Note: the PDK is modified. The flow below ran on ASAP7 with modified .lib files, in which the cells' delays, pin capacitances and power were randomly rescaled. The results are therefore not those of the original ASAP7. The other PDK files (.lef, .gds, wire RC) are unchanged.

--- config.mk ---
export PLATFORM = asap7
export DESIGN_NAME = versat_mem_np
export DESIGN_NICKNAME = d
export VERILOG_FILES = /design/src/rtl/versat_mem_np.sv
export SDC_FILE = /design/constraint.sdc
export NUM_CORES = 1
export LEC_CHECK = 0
export BC_NLDM_LIB_FILES = /design/modified/asap7sc7p5t_AO_RVT_FF_nldm_211120.lib /design/modified/asap7sc7p5t_INVBUF_RVT_FF_nldm_220122.lib /design/modified/asap7sc7p5t_OA_RVT_FF_nldm_211120.lib /design/modified/asap7sc7p5t_SIMPLE_RVT_FF_nldm_211120.lib /design/modified/asap7sc7p5t_SEQ_RVT_FF_nldm_220123.lib
export BUFFER_PORTS_ARGS = -buffer_cell BUFx2_ASAP7_75t_R
export CORE_ASPECT_RATIO = 1.75
export CORE_MARGIN = 1.2
export CORE_UTILIZATION = 60
export CORNER = BC
export DETAILED_ROUTE_END_ITERATION = 8
export GPL_TIMING_DRIVEN = 0
export PLACE_DENSITY_LB_ADDON = 0.3
export SLEW_MARGIN = 25
export SYNTH_ARGS = -nofsm -noshare
export SYNTH_HDL_FRONTEND = slang
export SYNTH_SLANG_ARGS = --single-unit
--- constraint.sdc ---
# times in ps, capacitances in fF
create_clock -name clk -period 1180 [get_ports clk]
set_input_delay 0 -clock clk [delete_from_list [all_inputs] [get_ports clk]]
set_output_delay 0 -clock clk [all_outputs]
set_load 0.5 [all_outputs]
--- src/rtl/versat_mem_np.sv ---
// N-port memory functional unit: per-port two-level address generators drive an
// external synchronous RAM; port 0 additionally serves a single-outstanding CPU databus.
module versat_mem_np #(
   parameter int NUM_PORTS = 2,
   parameter int DATA_W    = 32,
   parameter int ADDR_W    = 10,
   parameter int PERIOD_W  = 10,
   parameter int DELAY_W   = 10
) (
   input  logic                          clk,
   input  logic                          rst,
   input  logic                          run,
   input  logic                          running,
   output logic                          done,
   input  logic                          valid,
   input  logic [DATA_W/8-1:0]           wstrb,
   input  logic [ADDR_W-1:0]             addr,
   input  logic [DATA_W-1:0]             wdata,
   output logic                          ready,
   output logic [DATA_W-1:0]             rdata,
   input  logic [NUM_PORTS*DATA_W-1:0]   in,
   output logic [NUM_PORTS*DATA_W-1:0]   out,
   output logic [NUM_PORTS*ADDR_W-1:0]   ext_addr,
   output logic [NUM_PORTS*DATA_W-1:0]   ext_wdata,
   output logic [NUM_PORTS-1:0]          ext_en,
   output logic [NUM_PORTS-1:0]          ext_we,
   input  logic [NUM_PORTS*DATA_W-1:0]   ext_rdata,
   input  logic [NUM_PORTS*ADDR_W-1:0]   iter,
   input  logic [NUM_PORTS*ADDR_W-1:0]   shift,
   input  logic [NUM_PORTS*ADDR_W-1:0]   incr,
   input  logic [NUM_PORTS*ADDR_W-1:0]   start,
   input  logic [NUM_PORTS*PERIOD_W-1:0] per,
   input  logic [NUM_PORTS*PERIOD_W-1:0] duty,
   input  logic [NUM_PORTS*DELAY_W-1:0]  delay,
   input  logic [NUM_PORTS-1:0]          wr,
   input  logic [NUM_PORTS-1:0]          ext,
   input  logic [NUM_PORTS-1:0]          rev
);

   typedef enum logic [1:0] {S_IDLE, S_DELAY, S_RUN, S_DRAIN} state_t;

   localparam logic [DELAY_W-1:0] DRAIN_CNT = DELAY_W'(2);

   logic                 bus_accept;
   logic                 bus_we;
   logic                 rd_p1;
   logic                 rd_p2;
   logic [NUM_PORTS-1:0] port_idle;

   // A new request waits until the previous one has fully completed, including its ready cycle.
   assign bus_we     = |wstrb;
   assign bus_accept = valid & ~running & ~rd_p1 & ~rd_p2 & ~ready;
   assign done       = (&port_idle) & ~run;

   always_ff @(posedge clk) begin
      if (rst) begin
         rd_p1 <= 1'b0;
         rd_p2 <= 1'b0;
         ready <= 1'b0;
         rdata <= '0;
      end else begin
         rd_p1 <= bus_accept & ~bus_we;
         rd_p2 <= rd_p1;
         ready <= (bus_accept & bus_we) | rd_p2;
         rdata <= rd_p2 ? ext_rdata[DATA_W-1:0] : '0;
      end
   end

   for (genvar p = 0; p < NUM_PORTS; p++) begin : g_port
      state_t              state_q, state_d;
      logic [DELAY_W-1:0]  cnt_q, cnt_d;
      logic [PERIOD_W-1:0] j_q, j_d, per_q, duty_q;
      logic [ADDR_W-1:0]   i_q, i_d, addr_q, addr_d, addr_rev, eff_addr;
      logic [ADDR_W-1:0]   iter_q, shift_q, incr_q;
      logic                wr_q, ext_q, rev_q, step_en, cfg_empty;
      logic [DATA_W-1:0]   in_p, out_q, wdata_q;
      logic [ADDR_W-1:0]   ext_addr_q;
      logic                ext_en_q, ext_we_q;

      assign in_p      = in[p*DATA_W +: DATA_W];
      assign cfg_empty = (iter[p*ADDR_W +: ADDR_W] == '0) || (per[p*PERIOD_W +: PERIOD_W] == '0);

      // NOTE: configuration shadows carry no reset; they are always loaded by run before use.
      always_ff @(posedge clk) begin
         if (run) begin
            iter_q  <= iter[p*ADDR_W +: ADDR_W];
            shift_q <= shift[p*ADDR_W +: ADDR_W];
            incr_q  <= incr[p*ADDR_W +: ADDR_W];
            per_q   <= per[p*PERIOD_W +: PERIOD_W];
            duty_q  <= duty[p*PERIOD_W +: PERIOD_W];
            wr_q    <= wr[p];
            ext_q   <= ext[p];
            rev_q   <= rev[p];
         end
      end

      // NOTE: every variable gets a default at the top so no path can infer a latch.
      always_comb begin
         state_d = state_q;
         cnt_d   = cnt_q;
         j_d     = j_q;
         i_d     = i_q;
         addr_d  = addr_q;
         step_en = 1'b0;
         case (state_q)
            S_DELAY: begin
               cnt_d = cnt_q - DELAY_W'(1);
               if (cnt_q <= DELAY_W'(1)) begin
                  if (iter_q == '0 || per_q == '0) begin
                     state_d = S_DRAIN;
                     cnt_d   = DRAIN_CNT;
                  end else begin
                     state_d = S_RUN;
                  end
               end
            end
            S_RUN: begin
               // The address advances every cycle; duty only gates the RAM enable.
               step_en = (j_q < duty_q);
               addr_d  = addr_q + incr_q;
               j_d     = j_q + PERIOD_W'(1);
               if (j_q == per_q - PERIOD_W'(1)) begin
                  addr_d = addr_q + incr_q + shift_q;
                  j_d    = '0;
                  i_d    = i_q + ADDR_W'(1);
                  if (i_q == iter_q - ADDR_W'(1)) begin
                     state_d = S_DRAIN;
                     cnt_d   = DRAIN_CNT;
                  end
               end
            end
            S_DRAIN: begin
               cnt_d = cnt_q - DELAY_W'(1);
               if (cnt_q == '0) state_d = S_IDLE;
            end
            default: ;
         endcase
         if (run) begin
            step_en = 1'b0;
            j_d     = '0;
            i_d     = '0;
            addr_d  = start[p*ADDR_W +: ADDR_W];
            cnt_d   = delay[p*DELAY_W +: DELAY_W];
            if (delay[p*DELAY_W +: DELAY_W] != '0) begin
               state_d = S_DELAY;
            end else if (cfg_empty) begin
               state_d = S_DRAIN;
               cnt_d   = DRAIN_CNT;
            end else begin
               state_d = S_RUN;
            end
         end
      end

      always_comb begin
         for (int b = 0; b < ADDR_W; b++) addr_rev[b] = addr_q[ADDR_W-1-b];
      end

      assign eff_addr = ext_q ? in_p[ADDR_W-1:0] : (rev_q ? addr_rev : addr_q);

      always_ff @(posedge clk) begin
         if (rst) begin
            state_q    <= S_IDLE;
            cnt_q      <= '0;
            j_q        <= '0;
            i_q        <= '0;
            addr_q     <= '0;
            ext_en_q   <= 1'b0;
            ext_we_q   <= 1'b0;
            ext_addr_q <= '0;
            wdata_q    <= '0;
            out_q      <= '0;
         end else begin
            state_q <= state_d;
            cnt_q   <= cnt_d;
            j_q     <= j_d;
            i_q     <= i_d;
            addr_q  <= addr_d;
            out_q   <= run ? '0 : ext_rdata[p*DATA_W +: DATA_W];
            if (p == 0 && bus_accept) begin
               ext_en_q   <= 1'b1;
               ext_we_q   <= bus_we;
               ext_addr_q <= addr;
               wdata_q    <= wdata;
            end else begin
               ext_en_q <= step_en;
               ext_we_q <= step_en & wr_q & ~ext_q;
               if (step_en) begin
                  ext_addr_q <= eff_addr;
                  wdata_q    <= in_p;
               end
            end
         end
      end

      assign port_idle[p]                   = (state_q == S_IDLE);
      assign ext_en[p]                      = ext_en_q;
      assign ext_we[p]                      = ext_we_q;
      assign ext_addr[p*ADDR_W +: ADDR_W]   = ext_addr_q;
      assign ext_wdata[p*DATA_W +: DATA_W]  = wdata_q;
      assign out[p*DATA_W +: DATA_W]        = out_q;
   end

endmodule
--- asap7_excerpts/config.mk ---
# From asap7/config.mk (excerpt)
# A value set with ?= is a default, which the design's own settings replace.
export DONT_USE_CELLS          = *x1p*_ASAP7* *xp*_ASAP7*
export DONT_USE_CELLS          += SDF* ICG*
export IO_PLACER_H             ?= M4
export IO_PLACER_V             ?= M5
export MIN_ROUTING_LAYER       ?= M2
export MIN_CLK_ROUTING_LAYER   ?= M4
export MAX_ROUTING_LAYER       ?= M7
--- asap7_excerpts/tech.lef ---
# From asap7/lef/asap7_tech_1x_201209.lef (excerpt)
LAYER M1
  TYPE ROUTING ;
  DIRECTION VERTICAL ;
  PITCH 0.036 ;
  WIDTH 0.018 ;
END M1
LAYER M2
  TYPE ROUTING ;
  DIRECTION HORIZONTAL ;
  WIDTH 0.018 ;
  PITCH 0.045 0.036 ;
END M2
LAYER M3
  TYPE ROUTING ;
  DIRECTION VERTICAL ;
  PITCH 0.036 ;
  WIDTH 0.018 ;
END M3
LAYER M4
  TYPE ROUTING ;
  DIRECTION HORIZONTAL ;
  PITCH 0.048 ;
  WIDTH 0.024 ;
END M4
LAYER M5
  TYPE ROUTING ;
  DIRECTION VERTICAL ;
  PITCH 0.048 ;
  WIDTH 0.024 ;
END M5
LAYER M6
  TYPE ROUTING ;
  DIRECTION HORIZONTAL ;
  PITCH 0.064 ;
  WIDTH 0.032 ;
END M6
LAYER M7
  TYPE ROUTING ;
  DIRECTION VERTICAL ;
  PITCH 0.064 ;
  WIDTH 0.032 ;
  TYPE ROUTING ;
  DIRECTION VERTICAL ;
END M7
# From asap7/lef/asap7sc7p5t_28_R_1x_220121a.lef (excerpt)
SITE asap7sc7p5t
  CLASS CORE ;
  SIZE 0.054 BY 0.270 ;
END asap7sc7p5t
--- asap7_excerpts/setRC.tcl ---
# From asap7/setRC.tcl (excerpt)
# kohm/um and fF/um, for estimates until the routed wires are extracted.
set_layer_rc -layer M2 -resistance 4.62311E-02 -capacitance 1.84542E-01
set_layer_rc -layer M3 -resistance 3.63251E-02 -capacitance 1.53955E-01
set_layer_rc -layer M4 -resistance 2.03083E-02 -capacitance 1.89434E-01
set_layer_rc -layer M5 -resistance 1.93005E-02 -capacitance 1.71593E-01
set_layer_rc -layer M6 -resistance 1.18619E-02 -capacitance 1.76146E-01
set_layer_rc -layer M7 -resistance 1.25311E-02 -capacitance 1.47030E-01
set_wire_rc -signal -resistance 3.23151E-02 -capacitance 1.73323E-01
set_wire_rc -clock -resistance 5.13971E-02 -capacitance 1.44549E-01
--- asap7_excerpts/modified/cells.lib ---
/* modified .lib (not the original values) */
/* An excerpt, not the whole library; the values are the modified ones that the flow read. It holds,
   for a selection of cell families, the type with the most instances after synthesis of run 1. Some
   cells of the worst setup path after synthesis of run 1 are included. Some of that path's arcs
   have their delay table, with only the index points near the path's slews and loads. Of an arc's
   conditions, only those that set its delay on the path are kept. Further tables are examples, with
   their first few index points only. Units and nominal conditions, the same in each file, are given
   once. Everything else is left out. */
/* /design/modified/asap7sc7p5t_AO_RVT_FF_nldm_211120.lib (modified) */
library (asap7sc7p5t_AO_RVT_FF_nldm_211120) {
  delay_model : table_lookup;
  capacitive_load_unit (1,ff);
  leakage_power_unit : "1pW";
  time_unit : "1ps";
  voltage_unit : "1V";
  nom_voltage : 0.77;
  lu_table_template (delay_template_7x7_x1) {
    variable_1 : input_net_transition;
    variable_2 : total_output_net_capacitance;
  }
  power_lut_template (power_template_7x7_x1) {
    variable_1 : input_transition_time;
    variable_2 : total_output_net_capacitance;
  }
  cell (AO21x1_ASAP7_75t_R) {
    area : 0.08748;
    leakage_power () {
      value : 193.556;
    }
    pin (Y) {
      direction : output;
      function : "(A1 * A2) + (B)";
      internal_power () {
        related_pin : "B";
        when : "(!A1 * !A2)";
        rise_power (power_template_7x7_x1) {
          index_1 ("5, 10, 20");
          index_2 ("0.72, 1.44");
          values ( \
            "0.0822116, 0.0860792", \
            "0.0782641, 0.0814466", \
            "0.0759528, 0.0788377" \
          );
        }
      }
    }
    pin (A1) {
      direction : input;
      capacitance : 0.657208;
    }
    pin (A2) {
      direction : input;
      capacitance : 0.672223;
    }
    pin (B) {
      direction : input;
      capacitance : 0.672531;
    }
  }
  cell (AO221x2_ASAP7_75t_R) {
    area : 0.16038;
    pin (Y) {
      direction : output;
      function : "(A1 * A2) + (B1 * B2) + (C)";
      timing () {
        related_pin : "C";
        timing_sense : positive_unate;
        timing_type : combinational;
        when : "(A1 * !A2 * !B1 * !B2)";
        cell_rise (delay_template_7x7_x1) {
          index_1 ("10, 20");
          index_2 ("1.44, 2.88");
          values ( \
            "33.1838, 37.8721", \
            "38.9487, 43.6074" \
          );
        }
      }
    }
    pin (A1) {
      direction : input;
      capacitance : 0.555381;
    }
    pin (A2) {
      direction : input;
      capacitance : 0.518795;
    }
    pin (B1) {
      direction : input;
      capacitance : 0.604867;
    }
    pin (B2) {
      direction : input;
      capacitance : 0.569359;
    }
    pin (C) {
      direction : input;
      capacitance : 0.566038;
    }
  }
}
/* /design/modified/asap7sc7p5t_INVBUF_RVT_FF_nldm_220122.lib (modified) */
library (asap7sc7p5t_INVBUF_RVT_FF_nldm_211120) {
  lu_table_template (delay_template_7x7_x1) {
    variable_1 : input_net_transition;
    variable_2 : total_output_net_capacitance;
  }
  cell (BUFx2_ASAP7_75t_R) {
    area : 0.0729;
    leakage_power () {
      value : 173.957;
    }
    pin (Y) {
      direction : output;
      function : "A";
      timing () {
        related_pin : "A";
        timing_sense : positive_unate;
        timing_type : combinational;
        cell_rise (delay_template_7x7_x1) {
          index_1 ("5, 10");
          index_2 ("1.44, 2.88");
          values ( \
            "15.2713, 18.0235", \
            "17.1062, 19.8515" \
          );
        }
      }
    }
    pin (A) {
      direction : input;
      capacitance : 0.496256;
    }
  }
  cell (INVx1_ASAP7_75t_R) {
    area : 0.04374;
    leakage_power () {
      value : 71.4295;
    }
    pin (Y) {
      direction : output;
      function : "!A";
      timing () {
        related_pin : "A";
        timing_sense : negative_unate;
        timing_type : combinational;
        cell_fall (delay_template_7x7_x1) {
          index_1 ("40, 80, 160");
          index_2 ("2.88, 5.76");
          values ( \
            "21.6854, 31.6099", \
            "27.8644, 41.3272", \
            "35.569, 53.1787" \
          );
        }
      }
    }
    pin (A) {
      direction : input;
      capacitance : 0.622182;
    }
  }
}
/* /design/modified/asap7sc7p5t_OA_RVT_FF_nldm_211120.lib (modified) */
library (asap7sc7p5t_OA_RVT_FF_nldm_211120) {
  lu_table_template (delay_template_7x7_x1) {
    variable_1 : input_net_transition;
    variable_2 : total_output_net_capacitance;
  }
  cell (OA211x2_ASAP7_75t_R) {
    area : 0.11664;
    leakage_power () {
      value : 143.93;
    }
    pin (Y) {
      direction : output;
      function : "(A1 * B * C) + (A2 * B * C)";
      timing () {
        related_pin : "A2";
        timing_sense : positive_unate;
        timing_type : combinational;
        cell_fall (delay_template_7x7_x1) {
          index_1 ("20, 40");
          index_2 ("1.44, 2.88");
          values ( \
            "49.2409, 54.3957", \
            "59.6714, 64.784" \
          );
        }
      }
    }
    pin (A1) {
      direction : input;
      capacitance : 0.643988;
    }
    pin (A2) {
      direction : input;
      capacitance : 0.678799;
    }
    pin (B) {
      direction : input;
      capacitance : 0.52005;
    }
    pin (C) {
      direction : input;
      capacitance : 0.532241;
    }
  }
}
/* /design/modified/asap7sc7p5t_SIMPLE_RVT_FF_nldm_211120.lib (modified) */
library (asap7sc7p5t_SIMPLE_RVT_FF_nldm_250407) {
  lu_table_template (delay_template_7x7) {
    variable_1 : input_net_transition;
    variable_2 : total_output_net_capacitance;
  }
  power_lut_template (power_template_7x7) {
    variable_1 : input_transition_time;
    variable_2 : total_output_net_capacitance;
  }
  cell (AND2x2_ASAP7_75t_R) {
    area : 0.08748;
    cell_leakage_power : 140.74;
    leakage_power () {
      value : 140.74;
    }
    pin (Y) {
      direction : output;
      function : "(A * B)";
      internal_power () {
        related_pin : "B";
        rise_power (power_template_7x7) {
          index_1 ("5, 10, 20");
          index_2 ("1.44, 2.88, 5.76");
          values ( \
            "0.410007, 0.423698, 0.436876", \
            "0.403807, 0.415775, 0.430286", \
            "0.396005, 0.403407, 0.418951" \
          );
        }
      }
    }
    pin (A) {
      direction : input;
      capacitance : 0.63339;
    }
    pin (B) {
      direction : input;
      capacitance : 0.646252;
    }
  }
  cell (AND4x1_ASAP7_75t_R) {
    area : 0.10206;
    pin (Y) {
      direction : output;
      function : "(A * B * C * D)";
      timing () {
        related_pin : "C";
        timing_sense : positive_unate;
        timing_type : combinational;
        cell_fall (delay_template_7x7) {
          index_1 ("10, 20, 40, 80");
          index_2 ("0.72, 1.44");
          values ( \
            "25.9273, 29.7665", \
            "31.6132, 35.5034", \
            "39.5013, 43.5347", \
            "50.148, 54.4692" \
          );
        }
      }
    }
    pin (A) {
      direction : input;
      capacitance : 0.736501;
    }
    pin (B) {
      direction : input;
      capacitance : 0.687522;
    }
    pin (C) {
      direction : input;
      capacitance : 0.685564;
    }
    pin (D) {
      direction : input;
      capacitance : 0.705663;
    }
  }
  cell (FAx1_ASAP7_75t_R) {
    area : 0.20412;
    pin (CON) {
      direction : output;
      function : "(!A * !B) + (!A * !CI) + (!B * !CI)";
      timing () {
        related_pin : "CI";
        timing_sense : negative_unate;
        timing_type : combinational;
        when : "(!A * B)";
        cell_rise (delay_template_7x7) {
          index_1 ("40, 80");
          index_2 ("1.44, 2.88");
          values ( \
            "33.5988, 43.3847", \
            "43.6233, 56.2888" \
          );
        }
      }
    }
    pin (SN) {
      direction : output;
      function : "(A * B * !CI) + (A * !B * CI) + (!A * B * CI) + (!A * !B * !CI)";
    }
    pin (A) {
      direction : input;
      capacitance : 2.63583;
    }
    pin (B) {
      direction : input;
      capacitance : 2.89215;
    }
    pin (CI) {
      direction : input;
      capacitance : 2.13016;
    }
  }
  cell (MAJx2_ASAP7_75t_R) {
    area : 0.13122;
    cell_leakage_power : 156.212;
    leakage_power () {
      value : 156.212;
    }
    pin (Y) {
      direction : output;
      function : "(A * B) + (A * C) + (B * C)";
    }
    pin (A) {
      direction : input;
      capacitance : 0.851515;
    }
    pin (B) {
      direction : input;
      capacitance : 1.6134;
    }
    pin (C) {
      direction : input;
      capacitance : 1.38941;
    }
  }
  cell (NAND2x1_ASAP7_75t_R) {
    area : 0.08748;
    cell_leakage_power : 111.725;
    leakage_power () {
      value : 111.725;
    }
    pin (Y) {
      direction : output;
      function : "(!A) + (!B)";
      timing () {
        related_pin : "A";
        timing_sense : negative_unate;
        timing_type : combinational;
        cell_rise (delay_template_7x7) {
          index_1 ("5, 10");
          index_2 ("0.72, 1.44");
          values ( \
            "8.68553, 10.9281", \
            "10.5213, 12.7772" \
          );
        }
      }
    }
    pin (A) {
      direction : input;
      capacitance : 1.17609;
    }
    pin (B) {
      direction : input;
      capacitance : 1.1778;
    }
  }
  cell (NOR2x1_ASAP7_75t_R) {
    area : 0.08748;
    cell_leakage_power : 80.2776;
    leakage_power () {
      value : 80.2776;
    }
    pin (Y) {
      direction : output;
      function : "(!A * !B)";
      timing () {
        related_pin : "A";
        timing_sense : negative_unate;
        timing_type : combinational;
        cell_rise (delay_template_7x7) {
          index_1 ("5, 10");
          index_2 ("0.72, 1.44");
          values ( \
            "8.10003, 10.3552", \
            "9.55497, 11.8821" \
          );
        }
      }
    }
    pin (A) {
      direction : input;
      capacitance : 1.23107;
    }
    pin (B) {
      direction : input;
      capacitance : 1.24773;
    }
  }
  cell (OR3x1_ASAP7_75t_R) {
    area : 0.08748;
    cell_leakage_power : 86.64;
    leakage_power () {
      value : 86.64;
    }
    pin (Y) {
      direction : output;
      function : "(A) + (B) + (C)";
      timing () {
        related_pin : "A";
        timing_sense : positive_unate;
        timing_type : combinational;
        cell_fall (delay_template_7x7) {
          index_1 ("10, 20");
          index_2 ("0.72, 1.44, 2.88");
          values ( \
            "25.769, 29.1924, 34.9003", \
            "29.5859, 33.0065, 38.7146" \
          );
        }
      }
    }
    pin (A) {
      direction : input;
      capacitance : 0.660232;
    }
    pin (B) {
      direction : input;
      capacitance : 0.619319;
    }
    pin (C) {
      direction : input;
      capacitance : 0.652731;
    }
  }
  cell (XNOR2x2_ASAP7_75t_R) {
    area : 0.16038;
    cell_leakage_power : 367.389;
    leakage_power () {
      value : 367.389;
    }
    pin (Y) {
      direction : output;
      function : "(A * B) + (!A * !B)";
      timing () {
        related_pin : "A";
        timing_sense : non_unate;
        timing_type : combinational;
        cell_rise (delay_template_7x7) {
          index_1 ("5, 10, 20");
          index_2 ("1.44, 2.88");
          values ( \
            "23.2235, 25.763", \
            "24.5176, 27.0631", \
            "26.7824, 29.3247" \
          );
        }
      }
    }
    pin (A) {
      direction : input;
      capacitance : 0.984838;
    }
    pin (B) {
      direction : input;
      capacitance : 0.923049;
    }
  }
}
/* /design/modified/asap7sc7p5t_SEQ_RVT_FF_nldm_220123.lib (modified) */
library (asap7sc7p5t_SEQ_RVT_FF_nldm_220123) {
  lu_table_template (delay_template_7x7) {
    variable_1 : input_net_transition;
    variable_2 : total_output_net_capacitance;
  }
  power_lut_template (passive_power_template_7x1) {
    variable_1 : input_transition_time;
  }
  cell (DFFHQNx1_ASAP7_75t_R) {
    area : 0.2916;
    leakage_power () {
      value : 327.015;
    }
    pin (QN) {
      direction : output;
      function : "IQN";
      timing () {
        related_pin : "CLK";
        timing_sense : non_unate;
        timing_type : rising_edge;
        cell_rise (delay_template_7x7) {
          index_1 ("5, 10, 20");
          index_2 ("2.88, 5.76");
          values ( \
            "62.5234, 75.9248", \
            "64.7861, 78.2177", \
            "68.6059, 82.0095" \
          );
        }
      }
    }
    pin (CLK) {
      direction : input;
      capacitance : 0.51679;
      internal_power () {
        when : "(!D * !QN)";
        fall_power (passive_power_template_7x1) {
          index_1 ("5, 10");
          values ( \
            "0.656944, 0.651641" \
          );
        }
      }
    }
    pin (D) {
      direction : input;
      capacitance : 0.615136;
    }
    ff (IQN,IQNN) {
      clocked_on : "CLK";
      next_state : "!D";
    }
  }
}
(results with the modified .lib)
Cells and area after synthesis of run 1, for the excerpt's cell types
Cells by type: DFFHQNx1 (number 377, area of all instances 109.933 um2); INVx1 (number 302, area of all instances 13.209 um2); AO21x1 (number 196, area of all instances 17.146 um2); AND2x2 (number 194, area of all instances 16.971 um2); BUFx2 (number 174, area of all instances 12.685 um2); OA211x2 (number 130, area of all instances 15.163 um2); NAND2x1 (number 128, area of all instances 11.197 um2); NOR2x1 (number 110, area of all instances 9.623 um2); XNOR2x2 (number 83, area of all instances 13.312 um2); OR3x1 (number 66, area of all instances 5.774 um2); MAJx2 (number 24, area of all instances 3.149 um2); AND4x1 (number 20, area of all instances 2.041 um2); FAx1 (number 9, area of all instances 1.837 um2); AO221x2 (number 1, area of all instances 0.160 um2); other types (35) (number 448, area of all instances 53.115 um2); total (number 2262, area of all instances 285.316 um2).

Cell delays on the worst setup path before layout of run 1
No wires, ideal clock.

Kind: reg-to-reg. Clock arrival at the launching flip-flop: 0.0 ps.

Arc by arc: DFFHQNx1 (pins CLK->QN, edge in and out rise->rise, slew at the input 0.0 ps, fanout 6, load 4.36 fF, cell delay 67.1 ps, output arrival 67.1 ps); INVx1 (pins A->Y, edge in and out rise->fall, slew at the input 50.2 ps, fanout 3, load 3.93 fF, cell delay 27.2 ps, output arrival 94.3 ps); FAx1 (pins A->CON, edge in and out fall->rise, slew at the input 34.5 ps, fanout 3, load 3.07 fF, cell delay 40.7 ps, output arrival 135.0 ps); FAx1 (pins CON->SN, edge in and out rise->fall, slew at the input 63.1 ps, fanout 2, load 1.76 fF, cell delay 26.9 ps, output arrival 162.0 ps); INVx1 (pins A->Y, edge in and out fall->rise, slew at the input 44.2 ps, fanout 1, load 2.89 fF, cell delay 25.8 ps, output arrival 187.8 ps); FAx1 (pins B->CON, edge in and out rise->fall, slew at the input 32.0 ps, fanout 1, load 2.13 fF, cell delay 31.1 ps, output arrival 218.8 ps); FAx1 (pins CI->CON, edge in and out fall->rise, slew at the input 40.3 ps, fanout 2, load 1.66 fF, cell delay 35.2 ps, output arrival 254.0 ps); INVx1 (pins A->Y, edge in and out rise->fall, slew at the input 49.2 ps, fanout 3, load 3.46 fF, cell delay 25.2 ps, output arrival 279.3 ps); OA211x2 (pins A2->Y, edge in and out fall->fall, slew at the input 31.8 ps, fanout 1, load 0.62 fF, cell delay 52.5 ps, output arrival 331.7 ps); OR4x1 (pins C->Y, edge in and out fall->fall, slew at the input 17.1 ps, fanout 4, load 3.33 fF, cell delay 48.2 ps, output arrival 379.9 ps); AND4x1 (pins C->Y, edge in and out fall->fall, slew at the input 31.5 ps, fanout 1, load 0.66 fF, cell delay 35.8 ps, output arrival 415.8 ps); OR3x1 (pins A->Y, edge in and out fall->fall, slew at the input 15.6 ps, fanout 2, load 1.84 fF, cell delay 32.9 ps, output arrival 448.7 ps); AOI221x1 (pins C->Y, edge in and out fall->rise, slew at the input 18.9 ps, fanout 2, load 2.26 fF, cell delay 36.2 ps, output arrival 484.9 ps); OA211x2 (pins A1->Y, edge in and out rise->rise, slew at the input 58.2 ps, fanout 2, load 1.83 fF, cell delay 58.3 ps, output arrival 543.2 ps); OA211x2 (pins A1->Y, edge in and out rise->rise, slew at the input 22.9 ps, fanout 1, load 0.56 fF, cell delay 41.5 ps, output arrival 584.6 ps); AO221x2 (pins C->Y, edge in and out rise->rise, slew at the input 14.6 ps, fanout 1, load 0.62 fF, cell delay 33.2 ps, output arrival 617.8 ps).

Data arrival time: 617.8 ps. Data required time: 1160.1 ps. Path slack: 542.3 ps.

(results with the modified .lib)
==> results of run 1 <==
cell usage in the layout (no fill, tap or decap), types with 86 or more instances in the layout:
master,n
AND2x2,194
INVx1,302
AND3x1,86
OA21x2,96
NOR2x1,110
NAND2x1,128
OA211x2,130
BUFx2,1790
DFFHQNx1,377
AO21x1,196
metrics by stage:
stage | power, µW | hold slack, ps | setup slack [ps]
global placement | 780 | 25.3 | 496
finish | 1160 | -0.936 | 472
CTS | 1100 | -40.8 | 483
detailed placement | 785 | 25.8 | 486
floorplan | 723 | 10.2 | 542
global route | 1170 | -1.75 | 464
worst max-delay path, stage by stage, from the launching register on:
cell	delay [ps]
DFFHQNx1	84
INVx1	36
FAx1	79
INVx1	29
FAx1	34
FAx1	39
INVx1	27
OA211x2	57
OR4x1	51
AND4x1	40
OR3x1	35
AOI221x1	40
OA211x2	60
OA211x2	42
AO221x2	34
worst max-delay path by stage:
stage,from,end,cells past startpoint
after floorplan,g_port[1].addr_q[1]$_SDFFE_PP0P_,g_port[1].addr_q[9]$_SDFFE_PP0P_,14
after global placement,g_port[1].addr_q[1]$_SDFFE_PP0P_,g_port[1].addr_q[9]$_SDFFE_PP0P_,14
after detailed placement,g_port[1].addr_q[1]$_SDFFE_PP0P_,g_port[1].addr_q[9]$_SDFFE_PP0P_,14
after CTS,g_port[1].addr_q[1]$_SDFFE_PP0P_,g_port[1].addr_q[9]$_SDFFE_PP0P_,14
after global routing,g_port[1].addr_q[1]$_SDFFE_PP0P_,g_port[1].addr_q[9]$_SDFFE_PP0P_,14
final,g_port[1].addr_q[1]$_SDFFE_PP0P_,g_port[1].addr_q[9]$_SDFFE_PP0P_,14
layer usage:
metal	GRT usage, %	wire length (µm)	up-vias	share of wire (%)
M1	-	-	10746	-
M2	37.3	3260	16143	27
M3	42.5	6050	4106	50
M4	6.66	2000	601	17
M5	4.31	647	20	5.4
M6	0	8	6	0.067
M7	0	16	-	0.13
cells in the mapped netlist, types with 8 or more instances:
master | instances | area (µm²)
AND2x2 | 194 | 17.0
AND3x1 | 86 | 7.52
AND4x1 | 20 | 2.04
AO21x1 | 196 | 17.1
AO221x1 | 30 | 4.37
AO22x1 | 16 | 2.10
AOI211x1 | 8 | 1.40
AOI21x1 | 25 | 2.92
BUFx2 | 174 | 12.7
DFFHQNx1 | 377 | 110
FAx1 | 9 | 1.84
INVx1 | 302 | 13.2
MAJx2 | 24 | 3.15
NAND2x1 | 128 | 11.2
NOR2x1 | 110 | 9.62
NOR3x1 | 9 | 1.44
OA211x2 | 130 | 15.2
OA21x2 | 96 | 9.80
OAI21x1 | 27 | 3.15
OR2x2 | 25 | 2.19
OR3x1 | 66 | 5.77
OR4x1 | 32 | 3.27
XNOR2x2 | 83 | 13.3
XOR2x2 | 28 | 4.49
power by group:
group          internal (µW)  total (µW)  switching, µW
logic                    171         370            199
registers                464         488           24.4
clock network            121         303            181
flip-flops by register name (all words and copies together), names as in the netlist:
register,cells
rd_p2,1
g_port.addr_q,20
ready,1
g_port.ext_addr_q,20
rdata,32
g_port.state_q,4
g_port.wr_q,2
g_port.shift_q,20
g_port.cnt_q,20
g_port.per_q,20
g_port.incr_q,20
g_port.i_q,20
g_port.wdata_q,64
g_port.duty_q,20
g_port.ext_q,2
g_port.out_q,64
g_port.j_q,20
g_port.rev_q,2
rd_p1,1
g_port.ext_en_q,2
g_port.iter_q,20
g_port.ext_we_q,2
what timing repair did:
| action | in CTS | in global routing |
|---|---|---|
| hold buffers | 604 | 504 |
| endpoints found under the hold margin | 334 | 246 |
| setup endpoints to repair | 0 | 0 |
cells by family (layout without fill, tap and decap cells):
logic type / count (synthesis) / count (layout) / share of synthesized area (%)
AOI/OAI and AO/OA: 567 / 567 / 22.0
xor gates and xnor gates: 111 / 111 / 6.24
adders and majority gates: 33 / 33 / 1.75
buffers and inverters: 485 / 2136 / 9.50
DFF: 377 / 377 / 38.5
and+or+nand+nor: 689 / 689 / 22.0
area by class of cell:
class	instances	area, µm²
sequential	377	110
buffer	183	13.9
clock inverter	10	1.11
inverter	302	13.2
multi-input combinational	1400	148
fill	1390	52.3
clock buffer	25	7.16
tap	212	6.18
timing repair buffer	1616	118
==> results.ini, run 1 <==
[run_status]
status=complete, but fails checks
violations=negative hold slack

[setup_path]
worstSetupEndpointType=register
start_kind=register
r2r_end=g_port[1].addr_q[9]$_SDFFE_PP0P_
cp.arrival_ps=775
critPathMaxFanout=6
rrSetupSlack_ps=472
path_class=register to register
crit_required_ps=1247
worst-r2r-cell-count=14
r2r_start=g_port[1].addr_q[1]$_SDFFE_PP0P_

[floorplanning]
dieArea_um2=590
rows=106
ioPinCount=511
die_y_um=31.2
start_util_pct=60.7
die_w_um=18.9
core_um2=470

[worst_hold_path]
min_path_cells=6
hold_start=addr[4]
hold_end=g_port[0].ext_addr_q[4]$_SDFFE_PP0P_
hp-class=input pin to register

[grt]
grt_pass1_wl_um=14100
grt_pass1_vias=24866
grt_max_degree=27
grt_usage_pct=18.8
grt.overflow.total=0

[timing]
skew_ps=11.1
worstMarginPinSlew_ps=113
fmax_ghz=1.41
fin_crit_sh_pct=60.0
hold_viol_final=3
timing.final.crit_period_ps=708
tns_ps=0
setup_viol=0
grt_setup_unrepaired=no
slew_headroom_pct=64.6
drv_slew=0
hold_ws_ps=-0.936

[route]
via_count=31622
vias_per_cell=7.67
drc=0
ant_nets=0
drtPass1Iterations=5
wl_per_cell_um=2.90
drt_iter0_drc=882
wl_um=12000

[finish]
design_area_um2=418
areaGrowthSynthToFinish_pct=46.4
instances_no_fill=4125
final_core_util_pct=88.9
drive_gt1_share_pct=62.4
layout.nets=4234
diodes=0

[power_and_ir_drop]
leakage_uw=0.510
power.density_nw_per_um2=2780
vdd_drop_max_mv=2.22

[placed_design]
place_congestion=0.629
port_buffers=508
placed_cell_area_um2=329
dp.cells=2982
dp_hpwl_um=6340

[yosys]
synth_nets=2596
synth_cells=2262
synth-seq-area-share_pct=38.5
synth-async-reset-ratio_pct=0
netlist_area_um2=285
syn_area_per_cell_um2=0.126
synth_cell_types=49
yosysWarnings=1
ys_ff_latch=377
synth_ff_type=DFFHQNx1

[cts]
clock_latency_ps=87
cts_resized=0
numCtsBuffers=20
cts_setup_buffers=0
clkSinkCount=377
h-tree-depth=1
clockRootBuffer=BUFx8
cts_buffer_depth=3
cts_tree=built
clkTransAtPathRegs_ps=21

[run]
cap_viol_max_count=0

Note: power is estimated with default switching activity, not from simulation.
==> run 2, diff against run 1 <==
- CORE_UTILIZATION: 60 -> 50
- clock period: 1180 -> 620 ps (I/O delays scaled with it)
(results with the modified .lib)
==> run 2 against run 1 <==
Clock skew shrank 1.8 ps. Clock power rose by 91%. The flow now finishes without violations. Worst hold slack better by 0.98 ps. Via count fell by 6.3%. Die area is 18% higher. Global-route usage is 3.8 points lower. First-iteration DRC count decreased by 32%. Final cell count up 1.3%. Register-to-register slack worse by 470 ps.
==> results.ini, run 2 (synthesis gave the netlist of run 1 again) <==
[finish]
layout_common_cells=BUFx2 (1813), DFFHQNx1 (374), INVx1 (301)
layout_commonest_cell=BUFx2
final_core_util_pct=74.8  ; -14 points
diodes=0  ; unchanged
layout.nets=4269  ; +0.83%
top_regs=g_port.out_q (64), g_port.wdata_q (64), rdata (32)
design_area_um2=421  ; +0.94%
areaGrowthSynthToFinish_pct=47.7
drive_gt1_share_pct=62.9  ; +0.48 points

[floorplanning]
rows=116  ; +9.4%
die_w_um=20.5  ; +8.3%
dieArea_um2=696  ; +18%
die_y_um=34  ; +8.8%
core_um2=563  ; +20%
ioPinCount=511  ; unchanged
start_util_pct=50.7  ; -10 points

[grt]
grt_pass1_vias=24118  ; -3.0%
grt_pass1_wl_um=13200  ; -6.4%
grt_max_degree=26  ; -3.7%
grt_usage_pct=15.0  ; -3.8 points
grt.overflow.total=0  ; unchanged

[route]
wl_per_cell_um=2.55  ; -12%
wl_m3_um=5480  ; -9.4%
vias_per_cell=7.09  ; -7.5%
wl_m2_um=3130  ; -4.0%
drc=0  ; unchanged
wl_um=10700  ; -11%
drt_iter0_drc=598  ; -32%
wl_m4_um=1660  ; -17%
ant_nets=0  ; unchanged
drtPass1Iterations=6  ; +1
via_count=29625  ; -6.3%

[timing]
fmax_ghz=1.63  ; +15%
slew_headroom_pct=64.8  ; +0.19 points
fin_crit_sh_pct=99.2  ; +39 points
grt_setup_unrepaired=yes
skew_ps=9.37  ; -1.78 ps
drv_slew=0  ; unchanged
setup_viol=0  ; unchanged
hold_viol_final=0  ; -3
worstMarginPinSlew_ps=113  ; -0.614 ps
timing.final.crit_period_ps=615  ; -92.4 ps
hold_ws_ps=0.0421  ; +0.978 ps
tns_ps=0  ; unchanged

[cts]
cts_buffer_depth=3  ; unchanged
clockRootBuffer=BUFx8
clkSinkCount=377  ; unchanged
cts_tree=built
clkTransAtPathRegs_ps=19  ; -2 ps
h-tree-depth=1  ; unchanged
numCtsBuffers=20  ; unchanged
clock_latency_ps=85  ; -2 ps

[setup_path]
path_cells=BUFx6f > NOR2x1 > FAx1 > INVx1 > FAx1 > FAx1 > INVx1 > OA211x2 > OR4x1 > AND4x1 > OR3x1 > AOI221x1 > OA211x2 > OA211x2 > AO221x2
start_kind=register
crit_required_ps=701  ; -546 ps
critPathSlowestCell=OA211x2
worstSetupEndpointType=register
cpPeakStageDelay_ps=67  ; -17 ps
critPathMaxFanout=7  ; +1
cp.arrival_ps=697  ; -78 ps
path_class=register to register

[placed_design]
place_congestion=0.615  ; -2.3%
placed_cell_area_um2=329  ; +0.19%
dp_hpwl_um=6490  ; +2.4%
port_buffers=508  ; unchanged

[power_and_ir_drop]
leakage_uw=0.515  ; +0.98%
power.density_nw_per_um2=5230  ; +88%
vdd_drop_max_mv=2.34  ; +5.4%

[run_status]
status=complete, no violations

[worst_hold_path]
hp-class=input pin to register

[run]
cap_viol_max_count=0  ; unchanged

==> run 2: changes by cell type in the layout (fill, tap and decap cells not counted), moves of 2 or more <==
| cell | previous run | this run |
|---|---|---|
| BUFx16f | 20 | 22 |
| BUFx2 | 1790 | 1813 |
| BUFx3 | 3 | 15 |
| DFFHQNx1 | 377 | 374 |
| DFFHQNx2 | 0 | 3 |
| INVx3 | 6 | 2 |
==> run 2: cell type report <==
type	count	area [µm²]
multi-input combinational	1400	148
clock buffer	28	7.90
timing repair buffer	1651	121
inverter	302	13.2
buffer	183	13.9
fill	2183	142
clock inverter	6	0.729
sequential	377	110
tap	232	6.77
==> run 2: routing by layer <==
layer  GRT usage (%)  vias up  share of wire, %
M7                 0        -              0.15
M4              4.61      378                16
M1                 -    10815                 -
M5              3.57       18               3.6
M6                 0        8             0.075
M3              33.6     3048                51
M2              30.6    15358                29
==> run 2: report_power, final <==
part	switching, µW	internal [µW]
combinational	365	332
sequential	43.6	884
clock	329	250
==> run 2: worst paths after layout <==
check	startpoint	to	slack [ps]	cells past startpoint
setup / recovery	g_port[1].addr_q[0]$_SDFFE_PP0P_	g_port[1].addr_q[9]$_SDFFE_PP0P_	5	15
hold / removal	rst	g_port[1].ext_en_q$_SDFF_PP0_	0.04	6
setup reg to reg	g_port[1].addr_q[0]$_SDFFE_PP0P_	g_port[1].addr_q[9]$_SDFFE_PP0P_	5	15
hold reg to reg	rd_p1$_SDFF_PP0_	rd_p2$_SDFF_PP0_	56	1
==> run 2: metrics by stage <==
step	worst slack (ps)	instances	power [µW]
after global routing	-5.06	4179	2240
after CTS	-18.2	3651	2110
after global placement	-47.8	3002	1490
final	4.66	4179	2200
after detailed placement	-54.4	3002	1500
after floorplan	-11.6	2262	1380
==> run 2: repair_timing <==
action / CTS / global route
resized for setup: 1 / 3
setup buffers: 6 / 6
endpoints found under the setup margin: 5 / 3
hold buffers: 609 / 522
pin swaps: 3 / 9
hold endpoints to repair: 335 / 255
==> run 2: critical path: cells and delay by family, from the launching register on <==
kind / cells / cell delay, ps
AOI/OAI and AO/OA: 5 / 243
buffers and inverters: 3 / 71
and+or+nand+nor: 4 / 114
adders and majority gates: 3 / 123
DFF: 1 / 58
